**src/rtl/apb_master_arbiter.sv**
```systemverilog
// Two-requester APB master with round-robin arbitration, wait states and timeout.
// Ports: clk, rst (async high); req/we/addr/wdata/done per requester;
//        rd_data, err, busy; APB master signals paddr/pwrite/psel/penable/pwdata,
//        APB inputs prdata/pready.
module apb_master_arbiter #(
    parameter int ADDR_W  = 8,
    parameter int DATA_W  = 32,
    parameter int TIMEOUT = 16
) (
    input  logic              clk,
    input  logic              rst,
    input  logic              req0,
    input  logic              we0,
    input  logic [ADDR_W-1:0] addr0,
    input  logic [DATA_W-1:0] wdata0,
    output logic              done0,
    input  logic              req1,
    input  logic              we1,
    input  logic [ADDR_W-1:0] addr1,
    input  logic [DATA_W-1:0] wdata1,
    output logic              done1,
    output logic [DATA_W-1:0] rd_data,
    output logic              err,
    output logic              busy,
    output logic [ADDR_W-1:0] paddr,
    output logic              pwrite,
    output logic              psel,
    output logic              penable,
    output logic [DATA_W-1:0] pwdata,
    input  logic [DATA_W-1:0] prdata,
    input  logic              pready
);

    typedef enum logic [1:0] {
        IDLE,
        SETUP,
        ACCESS
    } state_t;

    localparam logic [7:0] CNT_LAST = 8'(TIMEOUT - 1);

    state_t            state_q, state_d;
    logic              grant_q, grant_d;
    logic              last_q, last_d;
    logic [7:0]        count_q, count_d;
    logic [ADDR_W-1:0] paddr_q, paddr_d;
    logic              pwrite_q, pwrite_d;
    logic [DATA_W-1:0] pwdata_q, pwdata_d;
    logic [DATA_W-1:0] rd_data_q, rd_data_d;
    logic              timeout_hit;

    always_ff @(posedge clk or posedge rst) begin
        if (rst) begin
            state_q   <= IDLE;
            grant_q   <= 1'b0;
            last_q    <= 1'b1;
            count_q   <= '0;
            paddr_q   <= '0;
            pwrite_q  <= 1'b0;
            pwdata_q  <= '0;
            rd_data_q <= '0;
        end else begin
            state_q   <= state_d;
            grant_q   <= grant_d;
            last_q    <= last_d;
            count_q   <= count_d;
            paddr_q   <= paddr_d;
            pwrite_q  <= pwrite_d;
            pwdata_q  <= pwdata_d;
            rd_data_q <= rd_data_d;
        end
    end

    assign timeout_hit = !pready && (count_q == CNT_LAST);

    always_comb begin
        state_d   = state_q;
        grant_d   = grant_q;
        last_d    = last_q;
        count_d   = count_q;
        paddr_d   = paddr_q;
        pwrite_d  = pwrite_q;
        pwdata_d  = pwdata_q;
        rd_data_d = rd_data_q;
        done0     = 1'b0;
        done1     = 1'b0;
        err       = 1'b0;
        unique case (state_q)
            IDLE: begin
                if (req0 || req1) begin
                    // On a tie the requester that did not own the bus last wins.
                    grant_d  = (req0 && req1) ? ~last_q : req1;
                    last_d   = grant_d;
                    paddr_d  = grant_d ? addr1 : addr0;
                    pwrite_d = grant_d ? we1 : we0;
                    pwdata_d = grant_d ? wdata1 : wdata0;
                    state_d  = SETUP;
                end
            end
            SETUP: begin
                count_d = '0;
                state_d = ACCESS;
            end
            ACCESS: begin
                if (pready || timeout_hit) begin
                    done0 = !grant_q;
                    done1 = grant_q;
                    err   = !pready;
                    // An aborted read returns zero rather than stale bus data.
                    if (!pwrite_q) begin
                        rd_data_d = pready ? prdata : '0;
                    end
                    state_d = IDLE;
                end else begin
                    count_d = count_q + 8'd1;
                end
            end
            default: state_d = IDLE;
        endcase
    end

    // Bus strobes decode the state register directly so reset drops them at once.
    assign psel    = (state_q != IDLE);
    assign penable = (state_q == ACCESS);
    assign busy    = psel;
    assign paddr   = paddr_q;
    assign pwrite  = pwrite_q;
    assign pwdata  = pwdata_q;
    assign rd_data = rd_data_q;

endmodule

```
**config.mk**
```make
export PLATFORM = ihp-sg13g2
export DESIGN_NAME = apb_master_arbiter
export DESIGN_NICKNAME = d
export VERILOG_FILES = /design/src/rtl/apb_master_arbiter.sv
export SDC_FILE = /design/constraint.sdc
export NUM_CORES = 1
export LEC_CHECK = 0
export CORE_MARGIN = 20
export CORE_UTILIZATION = 55
export CTS_CLUSTER_DIAMETER = 100
export DETAILED_ROUTE_END_ITERATION = 7
export DONT_BUFFER_PORTS = 1
export PLACE_DENSITY_LB_ADDON = 0.08
export SYNTH_ARGS = -nofsm -noshare
export SYNTH_HDL_FRONTEND = slang
export SYNTH_SLANG_ARGS = --single-unit
```
**constraint.sdc**
```tcl
create_clock -name clk -period 2.3 [get_ports clk]
set_input_delay 0.115 -clock clk [delete_from_list [all_inputs] [get_ports clk]]
set_output_delay 0.115 -clock clk [all_outputs]
set_load 0.02 [all_outputs]
```
### Word level (Yosys, flattened, before mapping)

Index checks and enable logic that the tools add are counted.

| cells by class | value |
|---|---|
| reduce and logical (&&, ||, !) cells | 13 |
| bitwise logic cells | 2 |
| muxes and demuxes | 16 |
| eq/ne operators | 6 |
| $add $sub $neg | 1 |

Operators by type and width:

| operator | number |
|---|---|
| 32-bit two-way mux | 2 |
| 8-bit two-way mux | 2 |
| 8-bit one-hot mux with 2 select lines | 1 |
| 8-bit by 1-bit adder with 8-bit output, second input constant | 1 |
| 8-bit by 4-bit equality test with 1-bit output, second input constant | 1 |
| 1-bit two-way mux | 8 |
| 2-bit one-hot mux with 3 select lines | 1 |
| 2-bit AND reduction | 3 |
| 2-bit two-way mux | 2 |
| 2-bit inequality test, second input constant | 2 |
| 2-bit nonzero test | 2 |
| 3-bit AND reduction | 1 |
| 2-bit by 1-bit equality test with 1-bit output, second input constant | 1 |
| 2-bit equality test, second input constant | 1 |
| 1-bit logical AND | 2 |
| 1-bit zero test | 2 |
| 2-bit zero test | 1 |
| 1-bit logical OR | 2 |
| 2-bit by 1-bit inequality test with 1-bit output, second input constant | 1 |
| 1-bit NOT | 2 |

| word-level totals | value |
|---|---|
| output and inout port bits | 79 |
| word-level logic and storage cells | 46 |
| bits in registers | 85 |
| bits of input ports | 119 |

### Longest topological paths before layout

Gate-level depths: netlist of run 1.

| depth | value |
|---|---|
| word-level depth | 5 |
| gate-level depth with buffers | 8 |
| depth with buffers taken out | 5 |

### Least setup slack after synthesis of run 1

No wires, ideal clock.

| timing path | value |
|---|---|
| path type | register to register |
| start point | register count_q[2] |
| end point | register rd_data_q[0], in the netlist rd_data[0] |
| slack | 1.216 ns |
| clock period less this slack | 1.084 ns |
| path buffers | 2 |
| stages on the path, launching flop included | 7 |
| required time | 2.181 ns |
| arrival | 0.965 ns |
| setup time | 0.119 ns |
| cells stage by stage | dfrbpq_1 > nand4_1 > nand2b_2 > a21o_1 > buf_4 > buf_8 > a21o_1 |

| on the way | value |
|---|---|
| longest elaborated chain between the ends | 4 |

Ends and longest elaborated chain:

| item | RTL line | RTL |
|---|---|---|
| start, declared | 45 | `logic [7:0] count_q, count_d;` |
| start signal, assigned | 66 | `count_q <= count_d;` |
| 8-bit by 4-bit equality test with 1-bit output | 74 | `assign timeout_hit = !pready && (count_q == CNT_LAST);` |
| 1-bit logical AND | 74 |  |
| 1-bit logical OR | 105 | `if (pready \|\| timeout_hit) begin` |
| 3-bit AND reduction (no source line) | - |  |
| end signal, assigned | 70 | `rd_data_q <= rd_data_d;` |
| end, declared | 49 | `logic [DATA_W-1:0] rd_data_q, rd_data_d;` |

Every way passes these cells.
A chain may end at the register's enable or synchronous reset.

### Final worst setup path of run 1

| timing path | value |
|---|---|
| start point | register state_q[1] |
| end point | register pwdata_q[13], in the netlist pwdata[13] |

| on the way | value |
|---|---|
| longest elaborated chain between the ends | 2 |

Ends and longest elaborated chain:

| item | RTL line | RTL |
|---|---|---|
| start, declared | 42 | `state_t state_q, state_d;` |
| start signal, assigned | 63 | `state_q <= state_d;` |
| 2-bit zero test | 88 | `unique case (state_q)` |
| 2-bit AND reduction (no source line) | - |  |
| end signal, assigned | 69 | `pwdata_q <= pwdata_d;` |
| end, declared | 48 | `logic [DATA_W-1:0] pwdata_q, pwdata_d;` |

Every way passes these cells.

==> impl_metrics.env, run 1 <==
export IMPL_leakage_nw=252
export IMPL_grt_max_degree=17
export IMPL_grt_busiest_layer="Metal2"
export IMPL_grt_total_usage_pct=10.5
export IMPL_design_area_mm2=0.00913
export IMPL_synthDistinctLibCells=27
export IMPL_drt_pass1_iterations=4
export IMPL_rsz0062_at_grt="no"
export IMPL_synth_top_area_cell="dfrbpq_1"
export IMPL_fp_dieW_um=151
export IMPL_grt_pass1_wl_um=25500
export IMPL_synth_common_cells="dfrbpq_1 (85), inv_1 (52), o21ai_1 (44)"
export IMPL_fmax_mhz=500
export IMPL_skew_ns=0.00705
export IMPL_hold_viol_final=0
export IMPL_netlist_instances=355
export IMPL_whs_ns=0.0116
export IMPL_antenna_cells=0
export IMPL_gp_congestion=0.617
export IMPL_metal2Wirelength_um=10200
export IMPL_coreArea_mm2=0.0117
export IMPL_htreeDepth=4
export IMPL_cap_violations=0
export IMPL_synth_most_common_cell="dfrbpq_1"
export IMPL_use_metal3_pct=15.0
export IMPL_cp_arrival_ns=2.20
export IMPL_num_rows=28
export IMPL_clock_latency_ns=0.34
export IMPL_route_metal3_wl_um=7530
export IMPL_cp_max_fo=8
export IMPL_first_global_vias=3387
export IMPL_min_path_cells=3
export IMPL_ir_worst_vdd_mv=5.34
export IMPL_worstSetupEndpointType="flop"
export IMPL_dominantRegCellSynth="dfrbpq_1"
export IMPL_syn_nets=474
export IMPL_numCtsBuffers=17
export IMPL_metal4WireLength_um=553
export IMPL_ctsResizeCount=0
export IMPL_syn2layout_area_growth_pct=35.7
export IMPL_path_clk_slew_ns=0.04
export IMPL_synth_top_area_share_pct=61.9
export IMPL_post_drt_wl_per_cell_um=35.5
export IMPL_power_density_mw_per_mm2=626
export IMPL_ys_ff_latch=85
export IMPL_final_util_pct=78.1
export IMPL_dpl_cell_area_mm2=0.00680
export IMPL_r2r_slack_ns=0.30
export IMPL_drive_gt1_share_pct=4.26
export IMPL_cts_tree="built"
export IMPL_chipHeight_um=151
export IMPL_drv_fanout=1
export IMPL_metal2_usage_pct=28.5
export IMPL_portBuffers=0
export IMPL_detail_route_antenna_nets=0
export IMPL_cp_start_kind="flop"
export IMPL_crit_type="flop to flop"
export IMPL_seq_area_frac_synth_pct=61.9
export IMPL_drc_errors=0
export IMPL_tns_ns=0
export IMPL_worstReg2RegStart="state_q[1]"
export IMPL_slew_violations=0
export IMPL_hold_path_startpoint="pready"
export IMPL_grt_use_metal4_pct=0.0206
export IMPL_hold_end="count_q[3]"
export IMPL_drtIter0Drc=228
export IMPL_synth_yosys_warnings=1
export IMPL_syn_cell_area_mm2=0.00673
export IMPL_gr_total_overflow=0
export IMPL_initial_core_util_pct=57.6
export IMPL_hp_class="input pin to flop"
export IMPL_setup_viol=0
export IMPL_status="finished, violations left"
export IMPL_syn_area_per_cell_um2=18.9
export IMPL_tap_cells=0
export IMPL_finalCriticalPeriod_ns=2.00
export IMPL_die_area_mm2=0.0227
export IMPL_place_hpwl_um=11900
export IMPL_viasPerCell=6.44
export IMPL_reg2regPathDepth=8
export IMPL_relSlewSlack_pct=86.6
export IMPL_cts_sinks=85
export IMPL_fin_nets=626
export IMPL_num_io_pins=198
export IMPL_antenna_found_initial=0
export IMPL_cts_buffer_depth=2
export IMPL_num_vias=3321
export IMPL_fin_crit_sh_pct=87.0
export IMPL_synth_area_top_cells="dfrbpq_1 (62%), a21o_1 (6.8%), a22oi_1 (6.6%)"
export IMPL_tightest_slew_ns=0.337
export IMPL_required_ns=2.50
export IMPL_worst_r2r_endpoint="pwdata[13]"
export IMPL_clock_root_buffer="buf_4"
export IMPL_violations="max-fanout violations"
export IMPL_drt_total_wl_um=18300
## critical path, stage by stage (launching register included)
cell,delay (ns)
dfrbpq_1,0.21
nor2_1,0.16
and3_1,0.27
buf_1,0.22
buf_1,0.22
buf_1,0.20
a22oi_1,0.12
dlygate4sd3_1,0.42
o21ai_1,0.06
## cells in the final DEF, fill, tap and decap left out
cell / Yosys / layout
dlygate4sd3_1: 0 / 115
and3_1: 2 / 2
nand2_1: 6 / 6
buf_8: 3 / 16
nand4_1: 2 / 2
a21oi_1: 3 / 3
nor2_1: 5 / 5
nand2b_2: 1 / 1
nor4_2: 2 / 2
mux2_2: 1 / 1
a221oi_1: 1 / 1
nor4_1: 1 / 1
nand2b_1: 3 / 3
buf_1: 18 / 41
a21o_1: 36 / 36
mux2_1: 3 / 3
nor3_1: 4 / 4
buf_4: 1 / 1
a22oi_1: 41 / 41
o21ai_1: 44 / 44
inv_1: 52 / 63
nand3_1: 1 / 1
nor2b_1: 1 / 1
nor3_2: 1 / 1
dfrbpq_1: 85 / 85
xnor2_1: 1 / 1
and2_1: 36 / 36
## layer usage
metal | up-vias | share of wire, %
Metal2 | 1607 | 56
Metal1 | 1595 | -
Metal4 | 0 | 3.0
Metal5 | - | 0
Metal3 | 119 | 41
## per-stage QoR
| stage | setup WS (ns) | std cells | power, mW |
|---|---|---|---|
| detailed placement | 0.756 | 373 | 4.43 |
| CTS | 0.416 | 502 | 5.62 |
| global placement | 0.872 | 373 | 4.39 |
| finish | 0.299 | 516 | 5.72 |
| floorplan | 0.506 | 355 | 4.12 |
| global route | 0.128 | 516 | 5.97 |
## sequential cells by signal, indices dropped and copies added, names as in the netlist
name     flops
pwdata      32
rd_data     32
pwrite       1
paddr        8
count_q      8
grant_q      1
last_q       1
state_q      2
## kinds of logic (layout without fill, tap and decap cells)
group / Yosys count / in the layout / synth area share [%]
mux: 4 / 4 / 1.11
simple gates: 65 / 65 / 9.23
flops: 85 / 85 / 61.9
xor+xnor: 1 / 1 / 0.216
compound gates: 125 / 125 / 20.0
buf+inv: 75 / 236 / 7.56
## area by class of cell
| type | instances | area [µm²] |
|---|---|---|
| flip-flops and latches | 85 | 4160 |
| repair buffers | 156 | 2180 |
| clock buffers | 17 | 392 |
| fillers | 413 | 2560 |
| multi-input cells | 195 | 2050 |
| inverters | 52 | 283 |
| clock inverters | 11 | 59.9 |
## worst max-delay path by stage
stage,start,end,slack (ns)
3_3_place_gp,state_q[1],pwdata[15],0.87
2_1_floorplan,rst,count_q[0],0.51
4_1_cts,state_q[1],pwdata[11],0.42
6_report,state_q[1],pwdata[13],0.30
5_1_grt,state_q[1],pwdata[13],0.13
3_5_place_dp,state_q[1],pwdata[10],0.76
## power by group
part           switching [mW]  internal, mW  total, mW
logic                   0.575         0.652       1.23
registers               0.660          2.91       3.57
clock network           0.386         0.539      0.925
total                    1.62          4.10       5.72
## timing repair
item                      in CTS  in global routing
setup buffers                  0                  0
hold buffers                 101                 14
hold endpoints to repair      79                 11
(Power assumes the default switching activity.)
==> run 2, diff against run 1 <==
--- a/config.mk
+++ b/config.mk
@@ -12,4 +12,5 @@
 export DONT_BUFFER_PORTS = 1
 export PLACE_DENSITY_LB_ADDON = 0.08
+export REMOVE_ABC_BUFFERS = 1
 export SYNTH_ARGS = -nofsm -noshare
 export SYNTH_HDL_FRONTEND = slang
==> constraint.sdc (replaced) <==
create_clock -name clk -period 2.3 [get_ports clk]
set_input_delay 0 -clock clk [delete_from_list [all_inputs] [get_ports clk]]
set_output_delay 0 -clock clk [all_outputs]
set_load 0.02 [all_outputs]
==> impl_metrics.env, run 2 (same netlist as run 1, synthesis figures left out) <==
export IMPL_tap_cells=0
export IMPL_gr_total_overflow=0
export IMPL_tightest_slew_ns=0.367
export IMPL_syn2layout_area_growth_pct=37.0
export IMPL_num_rows=28
export IMPL_place_hpwl_um=11800
export IMPL_num_io_pins=198
export IMPL_crit_buf_inv=4
export IMPL_worstSetupEndpointType="flop"
export IMPL_drive_gt1_share_pct=4.41
export IMPL_fin_crit_sh_pct=89.5
export IMPL_finalCriticalPeriod_ns=2.06
export IMPL_leakage_nw=248
export IMPL_antenna_cells=0
export IMPL_mostFrequentLayoutCells="dlygate4sd3_1 (120), dfrbpq_1 (85), inv_1 (63)"
export IMPL_cp_slowest_cell="dlygate4sd3_1"
export IMPL_fp_dieW_um=151
export IMPL_drt_pass1_iterations=4
export IMPL_setup_viol=0
export IMPL_fin_ws_ns=0.241
export IMPL_gp_congestion=0.617
export IMPL_num_vias=3522
export IMPL_coreArea_mm2=0.0117
export IMPL_p_clk_share_pct=15.8
export IMPL_critPathTopFamily="buffers and inverters"
export IMPL_fmax_mhz=486
export IMPL_tns_ns=0
export IMPL_netSwitchingFraction_pct=28.9
export IMPL_first_global_vias=3353
export IMPL_violations="max-fanout violations"
export IMPL_htreeDepth=4
export IMPL_cp_start_kind="flop"
export IMPL_status="finished, violations left"
export IMPL_path_clk_slew_ns=0.03
export IMPL_required_ns=2.51
export IMPL_clock_latency_ns=0.33
export IMPL_cts_tree="built"
export IMPL_drt_total_wl_um=19700
export IMPL_cap_violations=0
export IMPL_max_stage_delay_ns=0.40
export IMPL_portBuffers=0
export IMPL_post_drt_wl_per_cell_um=37.8
export IMPL_cts_sinks=85
export IMPL_antenna_found_initial=0
export IMPL_power_switching_mw=1.68
export IMPL_hp_class="input pin to flop"
export IMPL_crit_type="flop to flop"
export IMPL_cts_buffer_depth=2
export IMPL_grt_pass1_wl_um=26600
export IMPL_initial_core_util_pct=57.6
export IMPL_p_int_mw=4.13
export IMPL_drc_errors=0
export IMPL_final_util_pct=78.8
export IMPL_crit_chain="nor2_1 > and3_1 > buf_1 > buf_1 > a22oi_1 > dlygate4sd3_1 > o21ai_1 > dlygate4sd3_1"
export IMPL_ir_worst_vdd_mv=6.48
export IMPL_pre_cts_ws_ns=0.831
export IMPL_power_mw=5.81
export IMPL_grt_max_degree=17
export IMPL_hold_viol_final=0
export IMPL_slew_violations=0
export IMPL_grt_total_usage_pct=11.0
export IMPL_drv_fanout=1
export IMPL_drtIter0Drc=277
export IMPL_clock_root_buffer="buf_4"
export IMPL_die_area_mm2=0.0227
export IMPL_power_density_mw_per_mm2=631
export IMPL_viasPerCell=6.76
export IMPL_sequentialPowerShare_pct=61.6
export IMPL_rsz0062_at_grt="no"
export IMPL_cp_max_fo=8
export IMPL_instances_no_fill=521
export IMPL_final_common_cell="dlygate4sd3_1"
export IMPL_skew_ns=0.00278
export IMPL_placed_cells=373
export IMPL_pwr_share_comb_pct=22.7
export IMPL_detail_route_antenna_nets=0
export IMPL_numCtsBuffers=17
export IMPL_fin_nets=631
export IMPL_cp_arrival_ns=2.27
export IMPL_chipHeight_um=151
export IMPL_relSlewSlack_pct=85.4
run 2: changes by cell type in the layout (fill, tap and decap cells not counted):
cell	previous run	this run
buf_1	41	40
dlygate4sd3_1	115	120
buf_2	0	1
run 2: timing repair:
item	4_1_cts	5_1_grt
endpoints found under the hold margin	90	23
setup endpoints to repair	0	0
resized for setup	0	0
setup buffers	0	0
hold buffers	101	19
run 2: final cells by class:
| cell class | count | area [µm²] |
|---|---|---|
| Inverter | 52 | 283 |
| Clock buffer | 17 | 392 |
| Fill cell | 405 | 2470 |
| Timing Repair Buffer | 161 | 2260 |
| Sequential cell | 85 | 4160 |
| Multi-Input combinational cell | 195 | 2050 |
| Clock inverter | 11 | 59.9 |
run 2: power groups by stage:
stage | clock network (mW) | logic (mW) | registers [mW]
after floorplan | 0 | 0.628 | 3.43
after global placement | 0 | 0.810 | 3.59
after detailed placement | 0 | 0.843 | 3.59
after CTS | 0.926 | 1.16 | 3.57
after global routing | 0.983 | 1.41 | 3.64
final | 0.917 | 1.32 | 3.58
run 2: stage by stage:
step,cell area (µm²),hold WS (ns)
2_1_floorplan,6500,0.129
3_3_place_gp,6800,0.132
3_5_place_dp,6800,0.136
4_1_cts,8900,-0.176
5_1_grt,9210,0.149
6_report,9210,0.176
run 2: path summary, 6_finish.rpt:
path / depth (start not counted) / end / start / slack, ns
min reg2reg: 1 / grant_q / grant_q / 0.33
max in group asynchronous: 5 / pwdata[0] / rst / 1.20
max: 8 / pwrite / state_q[1] / 0.24
min: 3 / pwdata[29] / wdata0[29] / 0.18
min in group asynchronous: 2 / pwdata[19] / rst / 0.37
max reg2reg: 8 / pwrite / state_q[1] / 0.24
run 2: layer usage:
metal | wire, µm | up-vias | track usage (%)
Metal1 | - | 1593 | -
Metal2 | 10300 | 1737 | 29.2
Metal3 | 8090 | 190 | 16.0
Metal4 | 1220 | 2 | 0.537
Metal5 | 30 | - | 0
run 2: worst reg2reg max path, delay by kind of cell (launching register included):
family / cells / stage delay, ns
flip-flops: 1 / 0.21
AO/OA/AOI/OAI: 2 / 0.13
buffers and inverters: 4 / 1.15
AND/OR/NAND/NOR: 2 / 0.47
==> run 3, diff against run 2 <==
==> constraint.sdc (replaced) <==
create_clock -name clk -period 2.3 [get_ports clk]
set_input_delay 0.46 -clock clk [delete_from_list [all_inputs] [get_ports clk]]
set_output_delay 0.46 -clock clk [all_outputs]
set_load 0.02 [all_outputs]
==> impl_metrics.env, run 3 (same netlist as run 1, synthesis figures left out) <==
export IMPL_status="finished, violations left"
export IMPL_violations="max-fanout violations"
export IMPL_chipHeight_um=151
export IMPL_relSlewSlack_pct=87.3
export IMPL_first_global_vias=2759
export IMPL_pwr_share_comb_pct=15.9
export IMPL_place_hpwl_um=12000
export IMPL_antenna_found_initial=0
export IMPL_cap_violations=0
export IMPL_path_clk_slew_ns=0.04
export IMPL_num_rows=28
export IMPL_drv_fanout=1
export IMPL_cts_buffer_depth=2
export IMPL_detail_route_antenna_nets=0
export IMPL_grt_total_usage_pct=8.54
export IMPL_ctsHoldBuffers=0
export IMPL_cts_sinks=85
export IMPL_num_vias=2610
export IMPL_drtIter0Drc=83
export IMPL_hp_class="input pin to flop"
export IMPL_slew_violations=0
export IMPL_tightest_slew_ns=0.319
export IMPL_final_common_cell="dfrbpq_1"
export IMPL_critPathLaunch="count_q[2]"
export IMPL_syn2layout_area_growth_pct=8.07
export IMPL_cp_arrival_ns=1.36
export IMPL_drc_errors=0
export IMPL_cp_start_kind="flop"
export IMPL_tns_ns=0
export IMPL_htreeDepth=4
export IMPL_sequentialPowerShare_pct=67.0
export IMPL_final_util_pct=62.2
export IMPL_grt_pass1_wl_um=20600
export IMPL_pre_cts_ws_ns=0.786
export IMPL_cp_max_fo=5
export IMPL_antenna_cells=0
export IMPL_netSwitchingFraction_pct=28.1
export IMPL_hold_viol_final=0
export IMPL_worstSetupEndpointType="output pin"
export IMPL_cp_endpoint="done1"
export IMPL_fin_ws_ns=0.476
export IMPL_gr_total_overflow=0
export IMPL_gp_congestion=0.614
export IMPL_worst_r2r_endpoint="rd_data[20]"
export IMPL_p_int_mw=3.82
export IMPL_required_ns=1.84
export IMPL_fmax_mhz=548
export IMPL_skew_ns=0.00274
export IMPL_coreArea_mm2=0.0117
export IMPL_clock_root_buffer="buf_4"
export IMPL_reg2regPathDepth=8
export IMPL_power_switching_mw=1.50
export IMPL_power_density_mw_per_mm2=731
export IMPL_ir_worst_vdd_mv=6.38
export IMPL_setup_viol=0
export IMPL_tap_cells=0
export IMPL_clock_latency_ns=0.33
export IMPL_metal4WireLength_um=124
export IMPL_ctsResizeCount=0
export IMPL_numCtsBuffers=17
export IMPL_worstReg2RegStart="state_q[1]"
export IMPL_fin_crit_sh_pct=79.3
export IMPL_fin_nets=513
export IMPL_portBuffers=0
export IMPL_hold_path_startpoint="addr1[7]"
export IMPL_drt_total_wl_um=14400
export IMPL_initial_core_util_pct=57.6
export IMPL_r2r_slack_ns=0.82
export IMPL_metal2Wirelength_um=7250
export IMPL_die_area_mm2=0.0227
export IMPL_num_io_pins=198
export IMPL_finalCriticalPeriod_ns=1.82
export IMPL_rsz0062_at_grt="no"
export IMPL_mostFrequentLayoutCells="dfrbpq_1 (85), inv_1 (63), o21ai_1 (44)"
export IMPL_p_clk_share_pct=17.1
export IMPL_crit_type="flop to output pin"
export IMPL_route_metal3_wl_um=7060
export IMPL_leakage_nw=313
export IMPL_fp_dieW_um=151
export IMPL_cts_tree="built"
export IMPL_drive_gt1_share_pct=5.96
export IMPL_drt_pass1_iterations=6
export IMPL_post_cts_setup_buffer_count=0
export IMPL_grt_max_degree=17
export IMPL_viasPerCell=6.48
export IMPL_post_drt_wl_per_cell_um=35.8
## run 3: metrics by stage
step	hold WS, ns	cell area [µm²]	total power, mW	std cells
2_1_floorplan	0.284	6500	4.06	332
3_3_place_gp	0.312	6820	4.41	375
3_5_place_dp	0.315	6820	4.45	375
4_1_cts	0.247	7270	5.36	403
5_1_grt	0.229	7270	5.57	403
6_report	0.262	7270	5.31	403
## run 3: per-layer routing
layer | up-vias | part of all wire (%) | global-route usage (%)
Metal1 | 1370 | - | -
Metal2 | 1216 | 50 | 20.3
Metal3 | 24 | 49 | 14.5
Metal4 | 0 | 0.86 | 0
Metal5 | - | 0 | 0
## run 3: worst min-delay path by stage
stage          depth (start not counted)  slack [ns]         end
2_1_floorplan                          1        0.28  count_q[3]
6_report                               2        0.26    paddr[7]
3_3_place_gp                           2        0.31  count_q[3]
5_1_grt                                2        0.23  pwdata[12]
3_5_place_dp                           2        0.32  count_q[3]
4_1_cts                                2        0.25   pwdata[4]
## run 3: worst max-delay path, cell delays in order, from the launching register on
cell and delay [ns]:
dfrbpq_1 0.22, nand4_1 0.25, nand2b_2 0.20, and2_1 0.11
nor3_1 0.26
## run 3: cell type report
class / count / area (µm²)
clock buffers: 17 / 392
clock inverters: 11 / 59.9
fillers: 598 / 4420
inverters: 52 / 283
multi-input cells: 195 / 2050
flip-flops and latches: 85 / 4160
repair buffers: 43 / 316
## run 3: power groups by stage
| stage | registers, mW | clock network, mW | logic (mW) |
|---|---|---|---|
| global placement | 3.59 | 0 | 0.816 |
| CTS | 3.58 | 0.930 | 0.848 |
| global route | 3.63 | 0.989 | 0.956 |
| floorplan | 3.43 | 0 | 0.628 |
| finish | 3.56 | 0.911 | 0.843 |
| detailed placement | 3.60 | 0 | 0.850 |
